$ cat src/rtl/sub_share_arbiter.sv
`timescale 1ns/1ps
`default_nettype none
// ============================================================================
// Module  : sub_share_arbiter
// Brief   : Round-robin sharing of one external signed subtractor among
//           NUM_REQ valid/ready requesters, with a tagged response channel.
// Revision: 1.0
// ============================================================================
module sub_share_arbiter #(
    parameter int NUM_REQ = 4,
    parameter int WIDTH   = 32,
    parameter int IDW     = 2
) (
    input  logic                     clk,
    input  logic                     rst_n,
    input  logic [NUM_REQ-1:0]       req_valid,
    output logic [NUM_REQ-1:0]       req_ready,
    input  logic [NUM_REQ*WIDTH-1:0] req_a,
    input  logic [NUM_REQ*WIDTH-1:0] req_b,
    output logic [WIDTH-1:0]         sub_a,
    output logic [WIDTH-1:0]         sub_b,
    input  logic [WIDTH-1:0]         sub_result,
    input  logic                     sub_overflow,
    output logic                     rsp_valid,
    input  logic                     rsp_ready,
    output logic [IDW-1:0]           rsp_id,
    output logic [WIDTH-1:0]         rsp_result,
    output logic                     rsp_overflow,
    output logic [NUM_REQ-1:0]       ovf_sticky,
    input  logic [NUM_REQ-1:0]       ovf_clr
);

    typedef enum logic [1:0] {
        S_IDLE  = 2'd0,
        S_ISSUE = 2'd1,
        S_RESP  = 2'd2
    } state_t;

    state_t               state_q, state_d;
    logic [IDW-1:0]       rr_ptr_q, rr_ptr_d;
    logic [IDW-1:0]       id_q, id_d;
    logic [WIDTH-1:0]     op_a_q, op_a_d;
    logic [WIDTH-1:0]     op_b_q, op_b_d;
    logic [WIDTH-1:0]     res_q, res_d;
    logic                 ovf_q, ovf_d;
    logic [NUM_REQ-1:0]   sticky_q, sticky_d;
    logic [NUM_REQ-1:0]   sticky_set;

    logic                 hi_found, lo_found, grant_found;
    logic [IDW-1:0]       hi_id, lo_id, grant_id;

    // Lowest valid index at or above rr_ptr wins; otherwise wrap to the lowest valid index.
    always_comb begin
        hi_found = 1'b0;
        lo_found = 1'b0;
        hi_id    = '0;
        lo_id    = '0;
        for (int i = NUM_REQ - 1; i >= 0; i--) begin
            if (req_valid[i]) begin
                if (IDW'(i) >= rr_ptr_q) begin
                    hi_found = 1'b1;
                    hi_id    = IDW'(i);
                end
                lo_found = 1'b1;
                lo_id    = IDW'(i);
            end
        end
        grant_found = hi_found | lo_found;
        grant_id    = hi_found ? hi_id : lo_id;
    end

    always_comb begin
        state_d    = state_q;
        rr_ptr_d   = rr_ptr_q;
        id_d       = id_q;
        op_a_d     = op_a_q;
        op_b_d     = op_b_q;
        res_d      = res_q;
        ovf_d      = ovf_q;
        req_ready  = '0;
        sticky_set = '0;
        case (state_q)
            S_IDLE: begin
                if (grant_found) begin
                    req_ready[grant_id] = 1'b1;
                    id_d    = grant_id;
                    op_a_d  = req_a[int'(grant_id)*WIDTH +: WIDTH];
                    op_b_d  = req_b[int'(grant_id)*WIDTH +: WIDTH];
                    state_d = S_ISSUE;
                end
            end
            S_ISSUE: begin
                res_d   = sub_result;
                ovf_d   = sub_overflow;
                state_d = S_RESP;
            end
            S_RESP: begin
                if (rsp_ready) begin
                    sticky_set[id_q] = ovf_q;
                    rr_ptr_d = (id_q == IDW'(NUM_REQ - 1)) ? '0 : id_q + 1'b1;
                    state_d  = S_IDLE;
                end
            end
            default: state_d = S_IDLE;
        endcase
        // A set in the same cycle as a clear of the same bit must survive.
        sticky_d = (sticky_q & ~ovf_clr) | sticky_set;
    end

    always_ff @(posedge clk) begin
        if (!rst_n) begin
            state_q  <= S_IDLE;
            rr_ptr_q <= '0;
            id_q     <= '0;
            op_a_q   <= '0;
            op_b_q   <= '0;
            res_q    <= '0;
            ovf_q    <= 1'b0;
            sticky_q <= '0;
        end else begin
            state_q  <= state_d;
            rr_ptr_q <= rr_ptr_d;
            id_q     <= id_d;
            op_a_q   <= op_a_d;
            op_b_q   <= op_b_d;
            res_q    <= res_d;
            ovf_q    <= ovf_d;
            sticky_q <= sticky_d;
        end
    end

    assign sub_a        = (state_q == S_IDLE) ? '0 : op_a_q;
    assign sub_b        = (state_q == S_IDLE) ? '0 : op_b_q;
    assign rsp_valid    = (state_q == S_RESP);
    assign rsp_id       = id_q;
    assign rsp_result   = res_q;
    assign rsp_overflow = ovf_q;
    assign ovf_sticky   = sticky_q;

endmodule
`default_nettype wire
$ cat config.mk
export PLATFORM = ihp-sg13g2
export DESIGN_NAME = sub_share_arbiter
export DESIGN_NICKNAME = d
export VERILOG_FILES = /design/src/rtl/sub_share_arbiter.sv
export SDC_FILE = /design/constraint.sdc
export NUM_CORES = 1
export LEC_CHECK = 0
export BUFFER_PORTS_ARGS = -buffer_cell sg13g2_buf_1
export CORE_ASPECT_RATIO = 0.8
export CORE_UTILIZATION = 30
export DETAILED_ROUTE_END_ITERATION = 16
export HOLD_SLACK_MARGIN = 0.03
export PLACE_DENSITY = 0.51
export SLEW_MARGIN = 15
export SYNTH_ARGS = -nofsm -noshare
export SYNTH_HDL_FRONTEND = slang
export SYNTH_SLANG_ARGS = --single-unit
$ cat constraint.sdc
create_clock -name clk -period 2 [get_ports clk]
set_clock_uncertainty 0.15 [all_clocks]
set_input_delay 0.1 -clock clk [delete_from_list [all_inputs] [get_ports clk]]
set_output_delay 0.1 -clock clk [all_outputs]
set_load 0.01 [all_outputs]
### Yosys cells after proc, flatten, opt, wreduce, memory -nomap -nowiden

Cells that the tools add are included.

* register bits after elaboration: 107
* input bits: 300
* output and inout port bits: 108
* word-level logic and storage cells: 69

* add/subtract/negate cells: 1
* $lt $le $gt $ge: 7
* eq/ne operators: 5
* shifts and indexed selects: 2
* multiplexer cells: 35
* bitwise logic cells: 5
* reductions and logical operators: 6

Operators by type and width (count)
* 128-bit by 8-bit indexed part select with 32-bit output: 2
* 32-bit 2-to-1 mux: 2
* 2-bit 2-to-1 mux: 14
* 4-bit 2-to-1 mux: 4
* 1-bit 2-to-1 mux: 12
* 4-bit AND: 2
* 2-bit by 3-bit less-than comparator with 1-bit output (second input constant): 2
* 2-bit case mux with 3 select lines: 1
* 2-bit AND reduction: 3
* 1-bit demux with 2-bit select: 2
* 2-bit == test (second input constant): 2
* 1-bit by 2-bit >= comparator with 1-bit output (first input constant): 2
* 2-bit by 1-bit >= comparator with 1-bit output (second input constant): 2
* 4-bit inverter: 1
* 4-bit bitwise OR: 1
* 2-bit by 1-bit adder with 2-bit output (second input constant): 1
* 2-bit by 1-bit == test with 1-bit output (second input constant): 1
* 2-bit >= comparator (first input constant): 1
* 1-bit logical AND: 2
* 2-bit zero test: 1
* 2-bit by 1-bit != test with 1-bit output (second input constant): 1
* 2-bit != test (second input constant): 1
* 1-bit bitwise OR: 1

### Logic depth before layout (Yosys ltp)

Gate-level depths: netlist (run 1).

* depth in word-level cells: 14
* gate-level depth with buffers: 9
* mapped depth without buffers: 5

### Worst setup path before layout (run 1)

OpenSTA, ideal clock, no wires.

* kind: flip-flop to flip-flop
* start point: register rr_ptr_q[1]
* end point: register op_a_q[0]
* setup time: 119 ps
* arrival time: 984 ps
* data required time: 1731 ps
* path slack: 747 ps
* stages on the path, launching flop included: 9
* buffers on the path: 3
* clock period less this slack: 1253 ps
* cells stage by stage: dfrbpq_1 buf_8 nor2b_1 a22oi_1 buf_2 nand2_2 buf_8 mux2_1 a21o_1

* cells in the longest elaborated chain, start to end: 9
* elaborated cells on any way between the ends: 19
* those cells by class: order compare (3); shift (1); mux (13); bitwise (1); reduce/logical (1)

RTL lines
* start: declaration: RTL line 40 `logic [IDW-1:0] rr_ptr_q, rr_ptr_d;`
* start signal: assignment: RTL line 122 `rr_ptr_q <= rr_ptr_d;`
* 2-bit >= comparator: RTL line 60 `if (IDW'(i) >= rr_ptr_q) begin`
* 2-bit 2-to-1 mux or 1-bit 2-to-1 mux (tied branches): RTL line 60
* 2-bit 2-to-1 mux or 1-bit 2-to-1 mux (tied branches): RTL line 59 `if (req_valid[i]) begin`
* 2-bit 2-to-1 mux or 1-bit 2-to-1 mux (tied branches): RTL line 60
* 2-bit 2-to-1 mux or 1-bit 2-to-1 mux (tied branches): RTL line 59
* 2-bit 2-to-1 mux or 1-bit 2-to-1 mux (tied branches): RTL line 60
* 2-bit 2-to-1 mux or 1-bit 2-to-1 mux (tied branches): RTL line 59
* 2-bit 2-to-1 mux or 1-bit bitwise OR (tied branches): RTL line 69, 68
* 128-bit by 8-bit indexed part select with 32-bit output or 2-bit AND reduction (tied branches)
* end signal: assignment: RTL line 124 `op_a_q <= op_a_d;`
* end: declaration: RTL line 42 `logic [WIDTH-1:0] op_a_q, op_a_d;`

Several ways; a longest one is shown, not always the timed one.
A chain may end at the register's enable or synchronous reset.

### Final worst setup path (run 1)

* start point: register rr_ptr_q[1]
* end point: register op_b_q[9]

* cells in the longest elaborated chain, start to end: 9
* elaborated cells on any way between the ends: 19
* those cells by class: order compare (3); shift (1); mux (13); bitwise (1); reduce/logical (1)

RTL lines
* 2-bit >= comparator: RTL line 60
* 2-bit 2-to-1 mux or 1-bit 2-to-1 mux (tied branches): RTL line 60
* 2-bit 2-to-1 mux or 1-bit 2-to-1 mux (tied branches): RTL line 59
* 2-bit 2-to-1 mux or 1-bit 2-to-1 mux (tied branches): RTL line 60
* 2-bit 2-to-1 mux or 1-bit 2-to-1 mux (tied branches): RTL line 59
* 2-bit 2-to-1 mux or 1-bit 2-to-1 mux (tied branches): RTL line 60
* 2-bit 2-to-1 mux or 1-bit 2-to-1 mux (tied branches): RTL line 59
* 2-bit 2-to-1 mux or 1-bit bitwise OR (tied branches): RTL line 69, 68
* 128-bit by 8-bit indexed part select with 32-bit output or 2-bit AND reduction (tied branches)
* end signal: assignment: RTL line 125 `op_b_q <= op_b_d;`
* end: declaration: RTL line 43 `logic [WIDTH-1:0] op_b_q, op_b_d;`

Several ways; a longest one is shown, not always the timed one.

==> results.json, run 1 <==
{
  "outcome": "complete, but fails checks",
  "violations": "max-fanout violations",
  "period_share": 0.9517,
  "route.detailed.drc": 0,
  "slew_viol_final": 0,
  "irDropWorstVdd_mv": 5.593,
  "critPathSlowestCell": "dlygate4sd3_1",
  "seq_power_share": 0.479,
  "io_buffers": 407,
  "diodes": 0,
  "ant_nets": 0,
  "synth_area_leader_cell": "dfrbpq_1",
  "clk_pin_slew_worst_paths_ps": 30,
  "cts_tree": "built",
  "path_buf_inv": 5,
  "tns_ps": 0,
  "setup_viol": 0,
  "finalHoldViolCount": 0,
  "nets": 2091,
  "clock_latency_ps": 300,
  "vias": 9771,
  "synth-seq-area-share": 0.3994,
  "grt_use_metal4": 0.008347,
  "grtUsagemetal3": 0.1703,
  "ys_seq_elements": 107,
  "drt_iter0_drc": 575,
  "drv_cap": 0,
  "grt_pass1_wl_mm": 73.35,
  "ys_types": 27,
  "netlist_area_sq_um": 13130,
  "synth_warnings": 1,
  "comb_power_share": 0.253,
  "chipHeight_um": 222.1,
  "pwr-share-clk": 0.268,
  "critical_path.cell_chain": "buf_4 > nor2b_1 > a22oi_1 > buf_8 > buf_4 > buf_1 > a21oi_1 > o21ai_1 > dlygate4sd3_1 > a21oi_1",
  "via_per_inst": 5.446,
  "ctsLongestPathBuffers": 2,
  "antenna_found_initial": 0,
  "drive_above_1_share": 0.03066,
  "final_area_sq_um": 22510,
  "power_leakage_uw": 1.459,
  "grt_overflow": 0,
  "fmax_mhz": 525.3,
  "worstPathMaxFanout": 8,
  "crit_required_ps": 2020,
  "drt-total-wl_mm": 49.80,
  "crit_arrival_ps": 1930,
  "hold_class": "input pin to register",
  "grt.busiest_layer": "Metal2",
  "min_period_ps": 1903,
  "htreeDepth": 4,
  "p_per_area_nw_per_um2": 310.0,
  "cp-start-kind": "register",
  "gp_congestion": 0.6138,
  "yosys-top-cells-area": "dfrbpq_1, a21oi_1, o21ai_1",
  "swShare": 0.2272,
  "place_area_sq_um": 16940,
  "initial_core_util": 0.3038,
  "wire_per_inst_um": 27.76,
  "synth_top_cell_area_share": 0.3994,
  "syn_inst": 915,
  "cp_top_family": "buffers and inverters",
  "root_buffer": "buf_8",
  "synth.avg_cell_area_sq_um": 14.34,
  "core_sq_um": 43210,
  "fp-row-count": 49,
  "clkSinkCount": 107,
  "dieWidth_um": 268.9,
  "synthToLayoutAreaGrowth_pct": 71.51,
  "place_hpwl_mm": 37.09,
  "power.switching_uw": 1586,
  "dr.pass1.iters": 5,
  "final_util": 0.5210,
  "numCtsBuffers": 17,
  "grt_max_degree": 17,
  "nWellTaps": 0,
  "r2r_slack_ps": 100,
  "metal2_usage": 0.2641,
  "end_kind": "register",
  "drv_fanout": 1,
  "slew_headroom": 0.8702,
  "dieArea_sq_um": 59710,
  "io_pins": 408,
  "cp_slowest_stage_delay_ps": 410,
  "internal-power_uw": 5391,
  "whs_ps": 49.71,
  "grt_use_total": 0.1078,
  "path_class": "register to register",
  "grt_pass1_vias": 10110,
  "worst_slew_pin_slew_ps": 325.4
}
[state kept, by name (all words and copies together) (netlist names)]
signal        cells
rsp_id            2
op_b_q           32
rr_ptr_q          2
state_q           2
ovf_sticky        4
rsp_overflow      1
op_a_q           32
rsp_result       32
[kinds of logic (layout without fill, tap and decap cells)]
logic type | Yosys count | after routing | synth area share
other | 1 | 107 | 0.0005530
DFF | 107 | 107 | 0.3994
muxes | 14 | 14 | 0.01935
AOI/OAI and AO/OA | 373 | 373 | 0.2869
and+or+nand+nor | 256 | 256 | 0.1812
xor gates and xnor gates | 1 | 1 | 0.001106
buffers and inverters | 163 | 936 | 0.1114
[stage by stage]
step / setup slack (ps) / instances / power, uW
2_1_floorplan: 747.4 / 1021 / 4170
3_3_place_gp: 293.6 / 1477 / 4674
3_5_place_dp: 209.2 / 1478 / 4678
4_1_cts: 9.100 / 1788 / 7001
5_1_grt: -3.787 / 1794 / 7296
6_report: 96.50 / 1794 / 6978
[cells in the final DEF (no fill, tap or decap), drive strengths merged, types with 39 or more instances in the layout]
cell type	n
buf	583
nand2b	39
a221oi	54
o21ai	119
tiehi	107
dlygate4sd3	288
and3	51
inv	65
a21oi	167
nand2	53
nor2b	72
dfrbpq	107
[cell usage after synthesis]
cell	number
a21oi_1	167
o21ai_1	119
dfrbpq_1	107
nor2b_1	72
inv_1	59
a221oi_1	54
nand2_1	52
and3_1	51
buf_2	50
nand2b_1	39
buf_1	31
nor2_1	23
a22oi_1	17
a21o_1	16
buf_8	15
mux2_1	14
and2_1	8
buf_4	7
nor3_1	5
or2_1	2
inv_2	1
nand2_2	1
nand4_1	1
nor2_2	1
nor4_1	1
tiehi	1
xnor2_1	1
[worst reg2reg max path, stage delays in order, from the launching register on]
cell	delay [ps]
dfrbpq_1	200
buf_4	100
nor2b_1	80
a22oi_1	180
buf_8	150
buf_4	120
buf_1	130
a21oi_1	80
o21ai_1	110
dlygate4sd3_1	410
a21oi_1	70
[area by class of cell]
type                       instances  area [sq um]
timing repair buffer             854          8965
inverter                          60         328.4
tie                              107         776.6
clock buffer                      17         749.3
sequential                       107          5242
multi-input combinational        644          6423
fill                            2509         20700
clock inverter                     5         27.22
[final timing paths]
check	from	to	cells after the start
setup / recovery	rr_ptr_q[1]$_SDFFE_PN0P_	op_b_q[9]$_SDFFE_PN0P_	10
hold / removal	req_b[114]	op_b_q[18]$_SDFFE_PN0P_	6
setup reg to reg	rr_ptr_q[1]$_SDFFE_PN0P_	op_b_q[9]$_SDFFE_PN0P_	10
hold reg to reg	rsp_result[24]$_SDFFE_PN0P_	rsp_result[24]$_SDFFE_PN0P_	2
[metal layers]
layer / vias up / routed length [um]
Metal4: 6 / 2502
Metal2: 4538 / 25470
Metal1: 4924 / -
Metal5: - / 31
Metal3: 303 / 21800
[power groups by stage]
stage	registers [uW]	logic, uW	clock network [uW]
2_1_floorplan	3340	829	0
3_3_place_gp	3370	1310	0
5_1_grt	3360	1940	2000
3_5_place_dp	3360	1310	0
6_report	3340	1770	1870
4_1_cts	3340	1740	1920
[repair_timing]
item,CTS,global route
setup buffers,0,6
hold buffers,288,0
endpoints found under the setup margin,0,46
gates resized for setup,0,17
endpoints found under the hold margin,106,0
Note: power is estimated with default switching activity, not from simulation.
==> inputs of run 2 (changes only) <==
--- a/config.mk
+++ b/config.mk
@@ -6,11 +6,15 @@
 export NUM_CORES = 1
 export LEC_CHECK = 0
 export BUFFER_PORTS_ARGS = -buffer_cell sg13g2_buf_1
+export CELL_PAD_IN_SITES_DETAIL_PLACEMENT = 1
+export CELL_PAD_IN_SITES_GLOBAL_PLACEMENT = 1
 export CORE_ASPECT_RATIO = 0.8
 export CORE_UTILIZATION = 30
 export DETAILED_ROUTE_END_ITERATION = 16
 export HOLD_SLACK_MARGIN = 0.03
-export PLACE_DENSITY = 0.51
+export MAX_ROUTING_LAYER = Metal4
+export PLACE_DENSITY = 0.67
+export SKIP_CTS_REPAIR_TIMING = 1
 export SLEW_MARGIN = 15
 export SYNTH_ARGS = -nofsm -noshare
 export SYNTH_HDL_FRONTEND = slang
==> run 2 against run 1 <==
The flow still finishes with violations (max-fanout violations); register-to-register slack got worse by 50 ps; sequential share of layout area about the same; global-route usage increased by 3.1 points; largest power group unchanged.
==> results.json, run 2 (synthesis gave the netlist of run 1 again) <==
{
  "outcome": "complete, but fails checks",
  "violations": "max-fanout violations",
  "dr.pass1.iters": 5,
  "wire_per_inst_um": 33.87,
  "synthToLayoutAreaGrowth_pct": 71.38,
  "antenna_found_initial": 0,
  "path_class": "register to register",
  "grt_pass1_wl_mm": 67.15,
  "core_sq_um": 43210,
  "io_pins": 408,
  "drt-total-wl_mm": 60.45,
  "cp-start-kind": "register",
  "period_share": 0.9758,
  "diodes": 0,
  "crit_required_ps": 2030,
  "dp_worst_setup_slack_ps": 128.8,
  "setup_viol": 0,
  "dieWidth_um": 268.9,
  "clkSinkCount": 107,
  "nets": 2082,
  "min_period_ps": 1952,
  "grt_pass1_vias": 9072,
  "initial_core_util": 0.3038,
  "gp_congestion": 0.7608,
  "tns_ps": 0,
  "root_buffer": "buf_8",
  "route.detailed.drc": 0,
  "dieArea_sq_um": 59710,
  "ant_nets": 0,
  "slew_headroom": 0.8336,
  "r2r_start": "rr_ptr_q[1]$_SDFFE_PN0P_",
  "clock_latency_ps": 300,
  "final_cell_mix": "buf_1, dlygate4sd3_1, a21oi_1",
  "numCtsBuffers": 17,
  "drt_iter0_drc": 904,
  "place_hpwl_mm": 39.78,
  "grt_use_total": 0.1388,
  "critPathLaunch": "rr_ptr_q[1]$_SDFFE_PN0P_",
  "layout_commonest_cell": "buf_1",
  "io_buffers": 407,
  "setup_slack_ps": 48.38,
  "ctsLongestPathBuffers": 2,
  "grt_max_degree": 17,
  "hold_start": "req_a[56]",
  "via_per_inst": 5.845,
  "r2r_slack_ps": 50,
  "clk_pin_slew_worst_paths_ps": 30,
  "drive_above_1_share": 0.03137,
  "worst_slew_pin_slew_ps": 417.2,
  "grt_overflow": 0,
  "power.total_uw": 7026,
  "fmax_mhz": 512.4,
  "cts_tree": "built",
  "drv_fanout": 1,
  "drv_cap": 0,
  "fp-row-count": 49,
  "p_per_area_nw_per_um2": 312.3,
  "slew_viol_final": 0,
  "power_leakage_uw": 1.263,
  "final_area_sq_um": 22490,
  "hold_class": "input pin to register",
  "chipHeight_um": 222.1,
  "htreeDepth": 4,
  "nWellTaps": 0,
  "end_kind": "register",
  "vias": 10430,
  "irDropWorstVdd_mv": 6.728,
  "worstPathMaxFanout": 8,
  "place_area_sq_um": 17020,
  "finalHoldViolCount": 0,
  "crit_arrival_ps": 1980
}
[run 2: cell types whose count changed in the layout (fill, tap and decap cells not counted), sizes merged]
| cell | change |
|---|---|
| dlygate4sd3 | -1 |
| buf | -8 |
[run 2: area by class of cell]
class,instances,area (sq um)
repair buffers,845,8945
flip-flops and latches,107,5242
clock inverters,5,27.22
clock buffers,17,749.3
fillers,3152,20710
tie cells,107,776.6
inverters,60,328.4
multi-input cells,644,6427
[run 2: layer usage]
metal / part of all wire / wire length (um) / track usage
Metal5: 0 / 0 / -
Metal4: 0.096 / 5784 / 0.0008125
Metal3: 0.38 / 22740 / 0.1606
Metal2: 0.53 / 31920 / 0.2484
[run 2: final timing paths]
check,depth (start not counted),endpoint
worst max-delay path,8,op_b_q[28]$_SDFFE_PN0P_
worst min-delay path,4,op_a_q[24]$_SDFFE_PN0P_
worst max register to register,8,op_b_q[28]$_SDFFE_PN0P_
worst min register to register,2,rsp_result[27]$_SDFFE_PN0P_
[run 2: through the flow]
stage	hold slack, ps	std cells	util
final	19.65	1785	0.5206
after global routing	32.50	1785	0.5206
after CTS	-214.8	1498	0.4118
after detailed placement	122.4	1476	0.3938
after global placement	117.8	1476	0.3938
after floorplan	55.76	1021	-
[run 2: where the power goes]
| part | switching, uW | internal (uW) |
|---|---|---|
| Combinational | 895 | 901 |
| Clock | 674 | 1210 |
| Sequential | 105 | 3240 |
[run 2: critical path, stage by stage, from the launching register on]
cell,delay (ps)
dfrbpq_1,260
buf_2,150
a221oi_1,100
nor2b_2,220
buf_4,200
buf_1,140
a221oi_1,120
dlygate4sd3_1,420
a21oi_1,60
==> inputs of run 3 (changes only) <==
--- a/config.mk
+++ b/config.mk
@@ -9,11 +9,13 @@
 export CELL_PAD_IN_SITES_DETAIL_PLACEMENT = 1
 export CELL_PAD_IN_SITES_GLOBAL_PLACEMENT = 1
 export CORE_ASPECT_RATIO = 0.8
-export CORE_UTILIZATION = 30
+export CORE_UTILIZATION = 25
+export CTS_CLUSTER_SIZE = 6
 export DETAILED_ROUTE_END_ITERATION = 16
 export HOLD_SLACK_MARGIN = 0.03
 export MAX_ROUTING_LAYER = Metal4
-export PLACE_DENSITY = 0.67
+export PLACE_DENSITY = 0.57
+export REMOVE_ABC_BUFFERS = 1
 export SKIP_CTS_REPAIR_TIMING = 1
 export SLEW_MARGIN = 15
 export SYNTH_ARGS = -nofsm -noshare
==> run 3 against run 2 <==
The flow still finishes with violations (max-fanout violations); wire length down 5.7%; first-iteration DRC count down 23%; setup slack better by 43 ps; sequential power about the same; die area up 17%; worst hold slack worse by 12 ps; register-to-register slack better by 40 ps; sequential share of layout area about the same; clock power about the same; largest power group unchanged.
==> results.json, run 3 (synthesis gave the netlist of run 1 again) <==
{
  "layout_commonest_cell": "buf_1",
  "gp_congestion": 0.7484,
  "outcome": "complete, but fails checks",
  "grt_overflow": 0,
  "ctsLongestPathBuffers": 2,
  "drv_fanout": 1,
  "core_sq_um": 51260,
  "grt_pass1_vias": 9196,
  "fmax_mhz": 524.1,
  "root_buffer": "buf_8",
  "chipHeight_um": 239.9,
  "cts_tree": "built",
  "end_kind": "register",
  "diodes": 0,
  "antenna_found_initial": 0,
  "htreeDepth": 4,
  "power_leakage_uw": 1.781,
  "final_cells": 1787,
  "io_pins": 408,
  "numCtsBuffers": 17,
  "dp_worst_setup_slack_ps": 221.7,
  "io_buffers": 407,
  "irDropWorstVdd_mv": 5.528,
  "initial_core_util": 0.2561,
  "worst_slew_pin_slew_ps": 460.8,
  "finalHoldViolCount": 0,
  "slew_viol_final": 0,
  "place_hpwl_mm": 40.91,
  "nWellTaps": 0,
  "dieWidth_um": 291.2,
  "cp-start-kind": "register",
  "worstPathMaxFanout": 8,
  "period_share": 0.9541,
  "via_per_inst": 5.505,
  "drt_iter0_drc": 693,
  "min_period_ps": 1908,
  "drive_above_1_share": 0.02854,
  "violations": "max-fanout violations",
  "grt_max_degree": 17,
  "setup_slack_ps": 91.84,
  "drv_cap": 0,
  "setup_viol": 0,
  "synthToLayoutAreaGrowth_pct": 71.15,
  "dr.pass1.iters": 4,
  "route.detailed.drc": 0,
  "wire_per_inst_um": 31.90,
  "drt-total-wl_mm": 57.00,
  "clk_pin_slew_worst_paths_ps": 30,
  "grt_pass1_wl_mm": 69.73,
  "path_class": "register to register",
  "r2r_slack_ps": 90,
  "place_inst": 1478,
  "final_util": 0.4383,
  "vias": 9837,
  "fp-row-count": 53,
  "nets": 2084,
  "clock_latency_ps": 300,
  "dieArea_sq_um": 69860,
  "grt_use_total": 0.1221,
  "final_cell_mix": "buf_1, dlygate4sd3_1, a21oi_1",
  "ant_nets": 0,
  "slew_headroom": 0.8162,
  "crit_arrival_ps": 1950,
  "p_per_area_nw_per_um2": 311.2,
  "clkSinkCount": 107,
  "crit_required_ps": 2040,
  "hold_class": "input pin to register"
}
[run 3: per-stage QoR]
stage | TNS, ps | area (sq um) | hold slack (ps) | total power (uW)
after detailed placement | 0 | 16980 | 121.7 | 4728
after CTS | -982.2 | 17760 | -228.0 | 6663
final | 0 | 22460 | 7.657 | 6991
after floorplan | -146180 | 12760 | 34.61 | 4102
after global placement | 0 | 16980 | 117.1 | 4718
after global routing | -24.32 | 22460 | 30.91 | 7313
[run 3: final timing paths]
path,startpoint,end,cells past startpoint
setup / recovery,rr_ptr_q[1]$_SDFFE_PN0P_,op_a_q[11]$_SDFFE_PN0P_,9
hold / removal,req_a[108],op_a_q[12]$_SDFFE_PN0P_,4
setup reg to reg,rr_ptr_q[1]$_SDFFE_PN0P_,op_a_q[11]$_SDFFE_PN0P_,9
hold reg to reg,rsp_result[2]$_SDFFE_PN0P_,rsp_result[2]$_SDFFE_PN0P_,2
[run 3: critical path, cell delays in order, from the launching register on]
cell and delay, ps:
dfrbpq_1 170, buf_2 120, a21o_1 120, a221oi_1 130, buf_1 200, buf_1 210, a22oi_1 120, a21oi_1 100
dlygate4sd3_1 390, a21o_1 70
[run 3: layout make-up]
type                    count  area (sq um)
multi-input cells         644          6418
inverters                  60         328.4
tie cells                 107         776.6
flip-flops and latches    107          5242
repair buffers            847          8923
fillers                  3777         28790
clock buffers              17         749.3
clock inverters             5         27.22
[run 3: power by group]
group	total (uW)	switching, uW	internal (uW)
logic	1760	863	899
clock network	1890	678	1210
registers	3340	99.4	3240
total	6990	1640	5350
[run 3: routing by layer]
metal,share of wire,routed length [um],track usage,up-vias
Metal1,-,-,-,4920
Metal2,0.55,31580,0.2161,4633
Metal5,0,0,-,-
Metal3,0.40,22640,0.1442,284
Metal4,0.049,2774,0,0
